===== src/rtl/hit_collector_pkg.sv =====
// Shared constants and helpers for the hit collector.
package hit_collector_pkg;

  // A FIFO entry packs the key at the LSBs and the source lane directly above it.
  localparam int KEY_LSB = 0;

  // Bits needed to name a lane. Never less than 1, so LANES=2 still gets a real field.
  function automatic int lane_w(input int lanes);
    return (lanes <= 2) ? 1 : $clog2(lanes);
  endfunction

  // Total width of one FIFO entry.
  function automatic int entry_w(input int key_w, input int lane_bits);
    return key_w + lane_bits;
  endfunction

  // Adds b to a and clamps the result at max.
  function automatic logic [31:0] sat_add(input logic [31:0] a, input logic [31:0] b,
                                          input logic [31:0] max);
    logic [32:0] sum;
    sum = {1'b0, a} + {1'b0, b};
    if (sum > {1'b0, max}) return max;
    return sum[31:0];
  endfunction

endpackage


===== src/rtl/hit_fifo.sv =====
// Synchronous FIFO. Pointers carry one extra wrap bit, which tells full and empty apart.
module hit_fifo #(
  parameter int W     = 66,
  parameter int DEPTH = 8
) (
  input  logic                   clk,
  input  logic                   rst_n,
  input  logic                   flush,
  input  logic                   push,
  input  logic [W-1:0]           push_data,
  input  logic                   pop,
  output logic [W-1:0]           pop_data,
  output logic                   empty,
  output logic                   full,
  output logic [$clog2(DEPTH):0] count
);
  localparam int AW = $clog2(DEPTH);

  logic [AW:0]  r_wptr;
  logic [AW:0]  r_rptr;
  logic [W-1:0] r_mem [DEPTH];
  logic         w_do_push;
  logic         w_do_pop;

  assign empty     = (r_wptr == r_rptr);
  assign full      = (r_wptr[AW] != r_rptr[AW]) && (r_wptr[AW-1:0] == r_rptr[AW-1:0]);
  assign count     = r_wptr - r_rptr;
  assign pop_data  = r_mem[r_rptr[AW-1:0]];
  assign w_do_pop  = pop && !empty;
  // A pop in the same cycle frees a slot, so a push into a full FIFO is allowed then.
  assign w_do_push = push && (!full || w_do_pop);

  // Pointer update. Flush empties the FIFO and overrides any push or pop.
  always_ff @(posedge clk or negedge rst_n) begin
    if (!rst_n) begin
      r_wptr <= '0;
      r_rptr <= '0;
    end else if (flush) begin
      r_wptr <= '0;
      r_rptr <= '0;
    end else begin
      if (w_do_push) r_wptr <= r_wptr + 1'b1;
      if (w_do_pop)  r_rptr <= r_rptr + 1'b1;
    end
  end

  // Storage write. No reset is needed: stale contents are never visible while empty.
  always_ff @(posedge clk) begin
    if (w_do_push && !flush) r_mem[r_wptr[AW-1:0]] <= push_data;
  end

endmodule


===== src/rtl/hit_collector.sv =====
// Collects single-cycle lane hits into per-lane slots and grants them round-robin into a
// shared FIFO. Hits that find their slot occupied are counted as drops, never lost silently.
//
// out_valid/out_ready: an entry transfers on a rising edge where both are high. Once
// out_valid rises, it stays high and out_key/out_lane hold steady until that transfer.
module hit_collector
  import hit_collector_pkg::*;
#(
  parameter int LANES      = 4,
  parameter int WIDTH      = 64,
  parameter int FIFO_DEPTH = 8,
  parameter int CNT_W      = 16
) (
  input  logic                        CLK,
  input  logic                        reset_n,
  input  logic                        enable,
  input  logic                        flush,
  input  logic [LANES-1:0]            lane_hit,
  input  logic [LANES*WIDTH-1:0]      lane_key,
  output logic                        out_valid,
  input  logic                        out_ready,
  output logic [WIDTH-1:0]            out_key,
  output logic [lane_w(LANES)-1:0]    out_lane,
  output logic [LANES-1:0]            pending,
  output logic [$clog2(FIFO_DEPTH):0] fifo_count,
  output logic [CNT_W-1:0]            dropped_cnt,
  output logic                        idle
);
  localparam int          LANE_W  = lane_w(LANES);
  localparam int          ENTRY_W = entry_w(WIDTH, LANE_W);
  localparam logic [31:0] CNT_MAX = (CNT_W >= 32) ? 32'hFFFF_FFFF : ((32'd1 << CNT_W) - 32'd1);

  logic [LANES-1:0]  r_pending;
  logic [WIDTH-1:0]  r_key [LANES];
  logic [LANE_W-1:0] r_rr_ptr;
  logic [CNT_W-1:0]  r_dropped;

  logic              w_grant_vld;
  logic [LANE_W-1:0] w_grant_idx;
  logic [LANES-1:0]  w_capture;
  logic [31:0]       w_drop_num;
  logic              w_fifo_empty;
  logic              w_fifo_full;
  logic              w_pop;
  logic              w_can_push;
  logic [ENTRY_W-1:0] w_push_data;
  logic [ENTRY_W-1:0] w_head;

  // Lane reached by stepping off lanes upward from base, with wrap-around.
  function automatic logic [LANE_W-1:0] step_lane(input logic [LANE_W-1:0] base, input int off);
    int s;
    s = int'(base) + off;
    if (s >= LANES) s = s - LANES;
    return LANE_W'(s);
  endfunction

  assign w_pop      = !w_fifo_empty && out_ready;
  assign w_can_push = !w_fifo_full || w_pop;

  // Round-robin grant: the first pending lane at or above rr_ptr, when the FIFO has room.
  always_comb begin
    w_grant_vld = 1'b0;
    w_grant_idx = '0;
    for (int k = 0; k < LANES; k++) begin
      if (!w_grant_vld && r_pending[step_lane(r_rr_ptr, k)]) begin
        w_grant_vld = 1'b1;
        w_grant_idx = step_lane(r_rr_ptr, k);
      end
    end
    if (!w_can_push) w_grant_vld = 1'b0;
  end

  // Capture or drop decision per lane. A slot that is granted this cycle counts as free.
  always_comb begin
    w_capture  = '0;
    w_drop_num = '0;
    for (int i = 0; i < LANES; i++) begin
      if (enable && lane_hit[i]) begin
        if (!r_pending[i] || (w_grant_vld && (w_grant_idx == LANE_W'(i)))) w_capture[i] = 1'b1;
        else w_drop_num = w_drop_num + 32'd1;
      end
    end
  end

  // Slot occupancy, round-robin pointer and drop counter. Flush has priority over everything.
  always_ff @(posedge CLK or negedge reset_n) begin
    if (!reset_n) begin
      r_pending <= '0;
      r_rr_ptr  <= '0;
      r_dropped <= '0;
    end else if (flush) begin
      r_pending <= '0;
      r_rr_ptr  <= '0;
      r_dropped <= '0;
    end else begin
      for (int i = 0; i < LANES; i++) begin
        if (w_capture[i]) r_pending[i] <= 1'b1;
        else if (w_grant_vld && (w_grant_idx == LANE_W'(i))) r_pending[i] <= 1'b0;
      end
      if (w_grant_vld) r_rr_ptr <= step_lane(w_grant_idx, 1);
      r_dropped <= CNT_W'(sat_add(32'(r_dropped), w_drop_num, CNT_MAX));
    end
  end

  // Slot keys. Only meaningful while the matching pending bit is set, so no reset.
  always_ff @(posedge CLK) begin
    for (int i = 0; i < LANES; i++) begin
      if (w_capture[i] && !flush) r_key[i] <= lane_key[i*WIDTH +: WIDTH];
    end
  end

  assign w_push_data = {w_grant_idx, r_key[w_grant_idx]};

  hit_fifo #(
    .W     (ENTRY_W),
    .DEPTH (FIFO_DEPTH)
  ) u_fifo (
    .clk       (CLK),
    .rst_n     (reset_n),
    .flush     (flush),
    .push      (w_grant_vld),
    .push_data (w_push_data),
    .pop       (w_pop),
    .pop_data  (w_head),
    .empty     (w_fifo_empty),
    .full      (w_fifo_full),
    .count     (fifo_count)
  );

  assign out_valid   = !w_fifo_empty;
  assign out_key     = out_valid ? w_head[KEY_LSB +: WIDTH] : '0;
  assign out_lane    = out_valid ? w_head[WIDTH +: LANE_W] : '0;
  assign pending     = r_pending;
  assign dropped_cnt = r_dropped;
  assign idle        = (r_pending == '0) && w_fifo_empty;

endmodule


===== config.mk =====
export PLATFORM = ihp-sg13g2
export DESIGN_NAME = hit_collector
export DESIGN_NICKNAME = d
export VERILOG_FILES = /design/src/rtl/hit_collector_pkg.sv /design/src/rtl/hit_fifo.sv /design/src/rtl/hit_collector.sv
export SDC_FILE = /design/constraint.sdc
export NUM_CORES = 1
export LEC_CHECK = 0
export BUFFER_PORTS_ARGS = -buffer_cell sg13g2_buf_2
export CAP_MARGIN = 40
export CORE_MARGIN = 18
export CORE_UTILIZATION = 40
export DETAILED_ROUTE_END_ITERATION = 12
export REMOVE_ABC_BUFFERS = 1
export SYNTH_ARGS = -nofsm -noshare
export SYNTH_HDL_FRONTEND = slang
export SYNTH_SLANG_ARGS = --single-unit

===== constraint.sdc =====
create_clock -name CLK -period 4.1 [get_ports CLK]
set_clock_uncertainty 0.2 [all_clocks]
set_input_delay 0.205 -clock CLK [delete_from_list [all_inputs] [get_ports CLK]]
set_output_delay 0.205 -clock CLK [all_outputs]
set_load 0.05 [all_outputs]

==> results of run 1 <==
-- sequential cells by signal (all words and copies together) (netlist names) --
signal / flops
u_fifo.r_rptr: 4
u_fifo.r_wptr: 4
u_fifo.r_mem: 528
r_key: 256
pending: 4
dropped_cnt: 16
r_rr_ptr: 2
-- placed cells by master, fill, tap and decap left out, types with 2 or more instances in the layout --
cell,synthesis,layout
and2_1,16,16
a221oi_1,13,13
inv_2,2,3
nor2_1,99,99
nor2b_1,69,69
nand3_1,18,18
buf_4,30,9
tiehi,1,784
a21oi_1,88,88
and3_1,5,5
buf_1,163,236
xor2_1,11,11
nor3_2,3,3
or3_1,3,3
inv_1,21,21
nor3_1,7,7
nand2b_1,10,10
nand3b_1,2,2
mux2_1,777,777
buf_16,0,129
nor4_1,9,9
buf_2,71,378
and4_1,5,5
nand2_2,2,2
o21ai_1,22,22
dfrbpq_1,814,814
mux4_1,196,196
a22oi_1,5,5
a21o_1,4,4
nand2_1,36,36
dlygate4sd3_1,0,307
nand4_1,10,10
nor4_2,3,3
buf_8,7,2
xnor2_1,9,9
-- kinds of logic (layout without fill, tap and decap cells) --
kind of cell,Yosys count,count (layout)
multiplexers,973,973
flip-flops,814,814
AND/OR/NAND/NOR,299,299
buffers and inverters,294,1085
AO/OA/AOI/OAI,132,132
XOR/XNOR,20,20
other,1,785
-- power groups by stage --
| stage | sequential (mW) | combinational [mW] | clock [mW] |
|---|---|---|---|
| after global routing | 13.7 | 4.69 | 7.31 |
| after CTS | 13.6 | 4.34 | 7.02 |
| after global placement | 13.7 | 4.13 | 0 |
| final | 13.6 | 4.30 | 6.95 |
| after floorplan | 13.5 | 3.46 | 0 |
| after detailed placement | 13.7 | 4.15 | 0 |
-- layer usage --
layer / vias up / share of wire (%) / global-route usage (%)
Metal4: 8 / 0.68 / 0.0124
Metal3: 158 / 46 / 14.2
Metal2: 10300 / 54 / 20.2
Metal5: - / 0.050 / 0
Metal1: 12400 / - / -
-- cell type report --
class | instances | area, um^2
Clock inverter | 1 | 7.26
Multi-Input combinational cell | 1424 | 25800
Timing Repair Buffer | 932 | 10300
Tie cell | 784 | 5690
Clock buffer | 129 | 5850
Fill cell | 8735 | 82200
Sequential cell | 814 | 39900
Antenna cell | 1 | 5.44
Inverter | 23 | 129
-- through the flow --
stage                     power [mW]  cells  worst slack, ns  TNS [ns]  util (%)
after floorplan                 17.0   3045            -4.46  -2762.03         -
after global placement          17.8   3670             1.23         0      45.2
after detailed placement        17.8   3670             1.20         0      45.2
after CTS                       25.0   4067            0.772         0      51.2
after global routing            25.7   4108            0.627         0      51.6
final                           24.8   4108            0.939         0      51.6
-- path summary, 6_finish.rpt --
kind,startpoint,to,slack (ns),cells past startpoint
worst max-delay path,u_fifo.r_rptr[2],out_key[61],0.94,9
worst min-delay path,u_fifo.r_mem[1][65],u_fifo.r_mem[1][65],0.08,2
worst max register to register,r_rr_ptr[0],u_fifo.r_mem[1][18],1.34,9
worst min register to register,u_fifo.r_mem[1][65],u_fifo.r_mem[1][65],0.08,2
max in group asynchronous,reset_n,u_fifo.r_rptr[0],2.65,5
min in group asynchronous,reset_n,dropped_cnt[7],0.20,2
-- worst max-delay path, stage by stage, from the launching register on --
cell and delay (ns):
dfrbpq_1 0.33, buf_1 0.35, buf_1 0.27, buf_1 0.33, buf_1 0.40, mux4_1 0.33, nor2b_1 0.08, a21oi_1 0.09
nor2_1 0.07, buf_2 0.15
==> impl_metrics.tcl, run 1 <==
set metrics [dict create \
    coreArea_um2 170000 \
    failed_checks "fanout limit" \
    overflow 0 \
    syn_to_final_growth_pct 28.5 \
    synth-seq-cells 814 \
    worst_slew_pin_slew_ns 0.856 \
    period_share_pct 77.1 \
    status "finished with violations" \
    fin_crit_ns 3.16 \
    design_area_um2 87700 \
    ir_drop_uv 5320 \
    synth_comb_area_leader "multiplexers" \
    setup.worst_path.end_class "output port" \
    ios 357 \
    synth_commonest_cells "dfrbpq_1, mux2_1, mux4_1" \
    clkTransAtPathRegs_ns 0.03 \
    yosys.area_share.simple_pct 3.86 \
    relSlewSlack_pct 65.9 \
    clk_latency_ns 0.38 \
    p_int_mw 19.8 \
    place_area_um2 76800 \
    synth.area.top_cells "dfrbpq_1, mux2_1, mux4_1, buf_1, a21oi_1" \
    yosysMostFrequentCell "dfrbpq_1" \
    first_iter_violations 901 \
    synth.area.mux_share_pct 31.6 \
    hold_class "reg2reg" \
    drv_fanout 1 \
    syn_area_per_cell_um2 26.9 \
    avgViaCountPerCell 5.58 \
    dieArea_um2 202000 \
    clockPowerShare_pct 28.0 \
    drv_slew 0 \
    seqPwrFrac_pct 54.7 \
    wirelength_mm 135 \
    dp_hpwl_mm 98.6 \
    taps 0 \
    critPathMaxFanout 8 \
    die_h_um 449 \
    pwr-share-comb_pct 17.3 \
    final_net_count 4363 \
    hold_viol 0 \
    yosysWarnings 1 \
    grt_pass1_wl_mm 197 \
    clock_sinks 814 \
    syn_area_um2 68200 \
    cts_tree "built" \
    cap_violations 0 \
    leakage_nw 5850 \
    ctsHtreeMaxLevel 4 \
    hold_slack_ns 0.0832 \
    critPathArrivalTime_ns 2.76 \
    yosys.area.top_type_share_pct 58.5 \
    synthFlopType "dfrbpq_1" \
    dieWidth_um 449 \
    synth-seq-area-share_pct 58.5 \
    crit_type "reg2out" \
    clock-root-buffer "buf_16" \
    wl_metal2_mm 72.3 \
    synth_top_cell_by_area "dfrbpq_1" \
    powerDensity_nw_per_um2 283 \
    rsz0062_at_grt "false" \
    dr_wl_metal4_um 919 \
    wl_metal3_mm 61.3 \
    yosysUniqueCellTypes 35 \
    start_kind "register" \
    gp_congestion 0.508 \
    p_sw_mw 5.05 \
    start_util_pct 40.2 \
    setup_viol_count_final 0 \
    synth_compound_area_share_pct 1.89 \
    netlist_instances 2533 \
    firstDrtPassIters 4 \
    synth-xor-area-share_pct 0.426 \
    ant_nets 0 \
    hold_buffers 267 \
    post-cts-setup-buffer-count 0 \
    clock_path_buffers 3 \
    drc_errors 0 \
    port_buffers 356 \
    grt_pass1_vias 25500 \
    vias 22900 \
    fmax_mhz 316 \
    numCtsBuffers 119 \
    grt_max_degree 17 \
    cts_resized 0 \
    wl_per_cell_um 32.8 \
    drive_gt1_share_pct 12.9 \
    row_count 109 \
    grt_use_total_pct 8.47 \
    antenna_found_initial 3 \
    worst_ep_required_time_ns 3.69 \
    swShare_pct 20.3 \
]
Note: power is estimated with default switching activity, not from simulation.
==> run 2, diff against run 1 <==
==> constraint.sdc (replaced) <==
create_clock -name CLK -period 2.72 [get_ports CLK]
set_clock_uncertainty 0.2 [all_clocks]
set_input_delay 0.136 -clock CLK [delete_from_list [all_inputs] [get_ports CLK]]
set_output_delay 0.136 -clock CLK [all_outputs]
set_load 0.05 [all_outputs]
==> run 2 against run 1 <==
Effect of this change:
- the flow still finishes with violations (fanout limit)
- utilization is 0.079 points lower
- clock power rose by 51%
- via count down 1.3%
- register-to-register slack worse by 1.1 ns
- largest cell class unchanged
- highest routed layer unchanged
==> impl_metrics.tcl, run 2 (synthesis results as in run 1) <==
set metrics [dict create \
    status "finished with violations" \
    failed_checks "fanout limit" \
    taps 0 \
    drc_errors 0 \
    clock_path_buffers 3 \
    first_iter_violations 868 \
    clk_latency_ns 0.36 \
    layout_commonest_cell "dfrbpq_1" \
    overflow 0 \
    dpl_worst_slack_ns 0.142 \
    critPathTopFamily "simple AND/OR/NAND/NOR gates" \
    fillers 8795 \
    drv_fanout 1 \
    fmax_mhz 399 \
    port_buffers 356 \
    clkTransAtPathRegs_ns 0.03 \
    dieWidth_um 449 \
    max_stage_delay_ns 0.32 \
    fin_crit_ns 2.51 \
    critPathMaxFanout 8 \
    grt_pass1_wl_mm 196 \
    path_cells "xor2_1 -> nor3_2 -> buf_1 -> a22oi_1 -> nor3_2 -> nor3_1 -> buf_1 -> nor4_2 -> and2_1 -> a221oi_1" \
    relSlewSlack_pct 82.8 \
    regArea_um2 39900 \
    worst_slack_ns 0.213 \
    grt_pass1_vias 25700 \
    row_count 109 \
    hold_viol 0 \
    leakage_nw 5840 \
    rsz0062_at_grt "false" \
    drv_slew 0 \
    final_net_count 4352 \
    cap_violations 0 \
    ant_nets 0 \
    hold_slack_ns 0.0822 \
    cts_tree "built" \
    start_kind "register" \
    avgViaCountPerCell 5.52 \
    layout_common_cells "dfrbpq_1, tiehi, mux2_1, buf_2, dlygate4sd3_1" \
    cp.buffers_inverters 2 \
    multiInputGateArea_um2 25800 \
    ir_drop_uv 6650 \
    vias 22600 \
    powerDensity_nw_per_um2 428 \
    ios 357 \
    diodes 0 \
    drive_gt1_share_pct 14.4 \
    ctsHtreeMaxLevel 4 \
    wirelength_mm 133 \
    grt_use_total_pct 8.40 \
    worst_ep_required_time_ns 2.75 \
    crit_type "reg2reg" \
    period_share_pct 92.2 \
    critPathArrivalTime_ns 2.53 \
    gp_congestion 0.508 \
    wl_per_cell_um 32.4 \
    firstDrtPassIters 5 \
    die_h_um 449 \
    worst_slew_pin_slew_ns 0.432 \
    clock-root-buffer "buf_16" \
    setup_tns_ns 0 \
    dieArea_um2 202000 \
    start_util_pct 40.2 \
    cp_slowest_cell "nor4_2" \
    power_mw 37.4 \
    coreArea_um2 170000 \
    place_area_um2 77200 \
    hold_class "reg2reg" \
    r2r_setup_slack_ns 0.21 \
    grt_max_degree 17 \
    design_area_um2 87500 \
    setup_viol_count_final 0 \
    numCtsBuffers 119 \
    clock_sinks 814 \
    dp_hpwl_mm 98.8 \
    syn_to_final_growth_pct 28.3 \
    setup.worst_path.end_class "register" \
    antenna_found_initial 1 \
    largest_reg_flops 528 \
]
## run 2: worst min-delay path, stage by stage (launching register included)
cell	delay [ns]
dfrbpq_1	0.17
nand2_1	0.04
o21ai_1	0.04
## run 2: path summary, 6_finish.rpt
path / startpoint / to / cells past startpoint
min in group asynchronous: reset_n / dropped_cnt[3] / 2
setup / recovery: u_fifo.r_wptr[0] / dropped_cnt[10] / 10
hold / removal: u_fifo.r_mem[5][65] / u_fifo.r_mem[5][65] / 2
setup reg to reg: u_fifo.r_wptr[0] / dropped_cnt[10] / 10
max in group asynchronous: reset_n / u_fifo.r_wptr[0] / 4
hold reg to reg: u_fifo.r_mem[5][65] / u_fifo.r_mem[5][65] / 2
## run 2: final cells by class
type                       instances  area share, %
sequential                       814           45.6
multi-input combinational       1424           29.4
timing repair buffer             921           11.7
clock buffer                     129           6.68
tie                              784           6.50
inverter                          23          0.147
clock inverter                     1        0.00829
## run 2: per-stage QoR
stage,cells,utilization (%)
detailed placement,3695,45.5
global placement,3695,45.5
global route,4096,51.5
floorplan,3045,-
CTS,4094,51.5
finish,4096,51.5
## run 2: repair_timing
item | 4_1_cts | 5_1_grt
pin swaps | 0 | 1
resized for setup | 8 | 9
hold endpoints to repair | 281 | 0
setup endpoints to repair | 19 | 29
hold buffers | 269 | 0
setup buffers | 0 | 2
cloned | 0 | 0
## run 2: routing by layer
metal | vias up | wire, um | track usage [%]
Metal1 | 12400 | - | -
Metal2 | 10100 | 71800 | 20.0
Metal3 | 88 | 60600 | 14.1
Metal4 | 2 | 503 | 0
Metal5 | - | 14 | 0
## run 2: where the power goes
group,internal [mW],switching (mW)
Clock,6.88,3.60
Sequential,19.6,0.878
Combinational,3.35,3.13
==> run 3, diff against run 2 <==
--- a/config.mk
+++ b/config.mk
@@ -8,8 +8,9 @@
 export BUFFER_PORTS_ARGS = -buffer_cell sg13g2_buf_2
 export CAP_MARGIN = 40
 export CORE_MARGIN = 18
-export CORE_UTILIZATION = 40
+export CORE_UTILIZATION = 50
 export DETAILED_ROUTE_END_ITERATION = 12
+export PLACE_DENSITY_LB_ADDON = 0.12
 export REMOVE_ABC_BUFFERS = 1
 export SYNTH_ARGS = -nofsm -noshare
 export SYNTH_HDL_FRONTEND = slang
==> run 3 against run 2 <==
Effect of this change:
- utilization up 13 points
- largest cell class unchanged
- non-clock buffer count down 8
- critical endpoint is now out_key[43]
- the run still ends with fanout limit unresolved
- combinational power up 0.6%
- cell area down 0.11%
- total power about the same
- hold slack better by 0.0042 ns
==> impl_metrics.tcl, run 3 (synthesis results as in run 1) <==
set metrics [dict create \
    dieArea_um2 164000 \
    cts_tree "built" \
    syn_to_final_growth_pct 28.2 \
    wl_per_cell_um 33.1 \
    failed_checks "fanout limit" \
    fin_crit_ns 2.52 \
    status "finished with violations" \
    worstHoldStart "u_fifo.r_mem[4][65]" \
    fmax_mhz 397 \
    crit_type "reg2out" \
    ant_nets 0 \
    drc_errors 0 \
    first_iter_violations 924 \
    post-route-util_pct 64.6 \
    dieWidth_um 405 \
    numCtsBuffers 119 \
    clk_latency_ns 0.36 \
    regArea_um2 39900 \
    ios 357 \
    drive_gt1_share_pct 14.4 \
    grt_pass1_wl_mm 203 \
    antenna_found_initial 0 \
    firstDrtPassIters 7 \
    ff2ff_path_depth 10 \
    port_buffers 356 \
    grt_use_total_pct 10.5 \
    r2r_setup_slack_ns 0.21 \
    drv_fanout 1 \
    reg2reg_to "dropped_cnt[9]" \
    layout_commonest_cell "dfrbpq_1" \
    taps 0 \
    grt_pass1_vias 26400 \
    setup_viol_count_final 0 \
    final_net_count 4344 \
    layout_common_cells "dfrbpq_1, tiehi, mux2_1, buf_2, dlygate4sd3_1" \
    coreArea_um2 135000 \
    hold_slack_ns 0.0864 \
    avgViaCountPerCell 5.76 \
    clock_sinks 814 \
    overflow 0 \
    relSlewSlack_pct 80.8 \
    worst_ep_required_time_ns 2.38 \
    diodes 0 \
    fillers 5930 \
    clkTransAtPathRegs_ns 0.03 \
    grt_max_degree 17 \
    drv_slew 0 \
    crit_top_cell "buf_2" \
    seqPwrFrac_pct 54.7 \
    multiInputGateArea_um2 25800 \
    swShare_pct 20.4 \
    largest_reg_flops 528 \
    holdPathStages 2 \
    vias 23500 \
    placedCellCount 3690 \
    p_sw_mw 7.63 \
    start_kind "register" \
    setup_tns_ns 0 \
    critPathArrivalTime_ns 2.18 \
    r2r_start "r_rr_ptr[0]" \
    cp_slowest_cell "dfrbpq_1" \
    rsz0062_at_grt "false" \
    leakage_nw 3720 \
    hold_viol 0 \
    ir_drop_uv 8610 \
    start_util_pct 50.4 \
    path_cells "buf_1 -> buf_2 -> buf_1 -> buf_2 -> mux4_1 -> nor2b_1 -> a21oi_1 -> nor2_1 -> buf_2" \
    dp_hpwl_mm 102 \
    hold_class "reg2reg" \
    worst_slew_pin_slew_ns 0.481 \
    hold_end "u_fifo.r_mem[4][65]" \
    powerDensity_nw_per_um2 428 \
    period_share_pct 92.5 \
    cap_violations 0 \
    wirelength_mm 135 \
    gp_congestion 0.536 \
    critPathMaxFanout 8 \
    clockPowerShare_pct 27.9 \
    max_stage_delay_ns 0.28 \
    p_int_mw 29.8 \
    instances_no_fill 4088 \
    row_count 97 \
    ctsHtreeMaxLevel 4 \
    post-cts-setup-buffer-count 0 \
    power_mw 37.5 \
    setup.worst_path.end_class "output port" \
    pwr-share-comb_pct 17.4 \
    clock-root-buffer "buf_16" \
    die_h_um 405 \
    clock_path_buffers 3 \
]
## run 3: changes by cell type in the layout (fill, tap and decap cells not counted), sizes merged
cell         before  now
buf             781  774
dlygate4sd3     269  268
## run 3: layout make-up
| type | instances | share of cell area (%) |
|---|---|---|
| clock buffer | 129 | 6.69 |
| tie | 784 | 6.51 |
| clock inverter | 1 | 0.00830 |
| multi-input combinational | 1424 | 29.5 |
| sequential | 814 | 45.6 |
| inverter | 23 | 0.147 |
| timing repair buffer | 913 | 11.6 |
## run 3: worst max path at each step
stage / endpoint / startpoint / cells after the start
floorplan: u_fifo.r_mem[1][65] / u_fifo.r_rptr[2] / 5
global placement: out_key[0] / u_fifo.r_rptr[2] / 8
detailed placement: out_key[0] / u_fifo.r_rptr[2] / 8
CTS: out_key[22] / u_fifo.r_rptr[2] / 8
global route: dropped_cnt[9] / u_fifo.r_rptr[2] / 9
finish: out_key[43] / u_fifo.r_rptr[0] / 9
## run 3: timing repair
action                                 4_1_cts  5_1_grt
setup endpoints to repair                   21       30
resized for setup                            7       12
hold buffers                               268        0
endpoints found under the hold margin      285        0
## run 3: power groups by stage
stage	clock (mW)	combinational (mW)	sequential (mW)
4_1_cts	10.5	6.58	20.5
3_5_place_dp	0	6.28	20.6
6_report	10.4	6.52	20.5
3_3_place_gp	0	6.20	20.5
2_1_floorplan	0	5.21	20.4
5_1_grt	10.9	7.08	20.7
## run 3: stage by stage
step | cell area [um^2] | worst slack (ns)
6_report | 87400 | 0.204
5_1_grt | 87400 | 0.00925
4_1_cts | 87400 | 0.0175
3_5_place_dp | 77200 | 0.223
3_3_place_gp | 77200 | 0.262
2_1_floorplan | 71500 | -5.84
## run 3: per-layer routing
layer   vias up  wire [um]  GRT usage [%]
Metal1    12400          -              -
Metal2    10900      72700           25.1
Metal3      214      61200           17.5
Metal4        0       1270          0.109
Metal5        -          0              0
## run 3: critical path: cells and delay by family, from the launching register on
family	cells	cell delay, ns
AOI/OAI and AO/OA	1	0.06
buffers and inverters	5	1.13
DFF	1	0.28
muxes	1	0.12
and+or+nand+nor	2	0.23
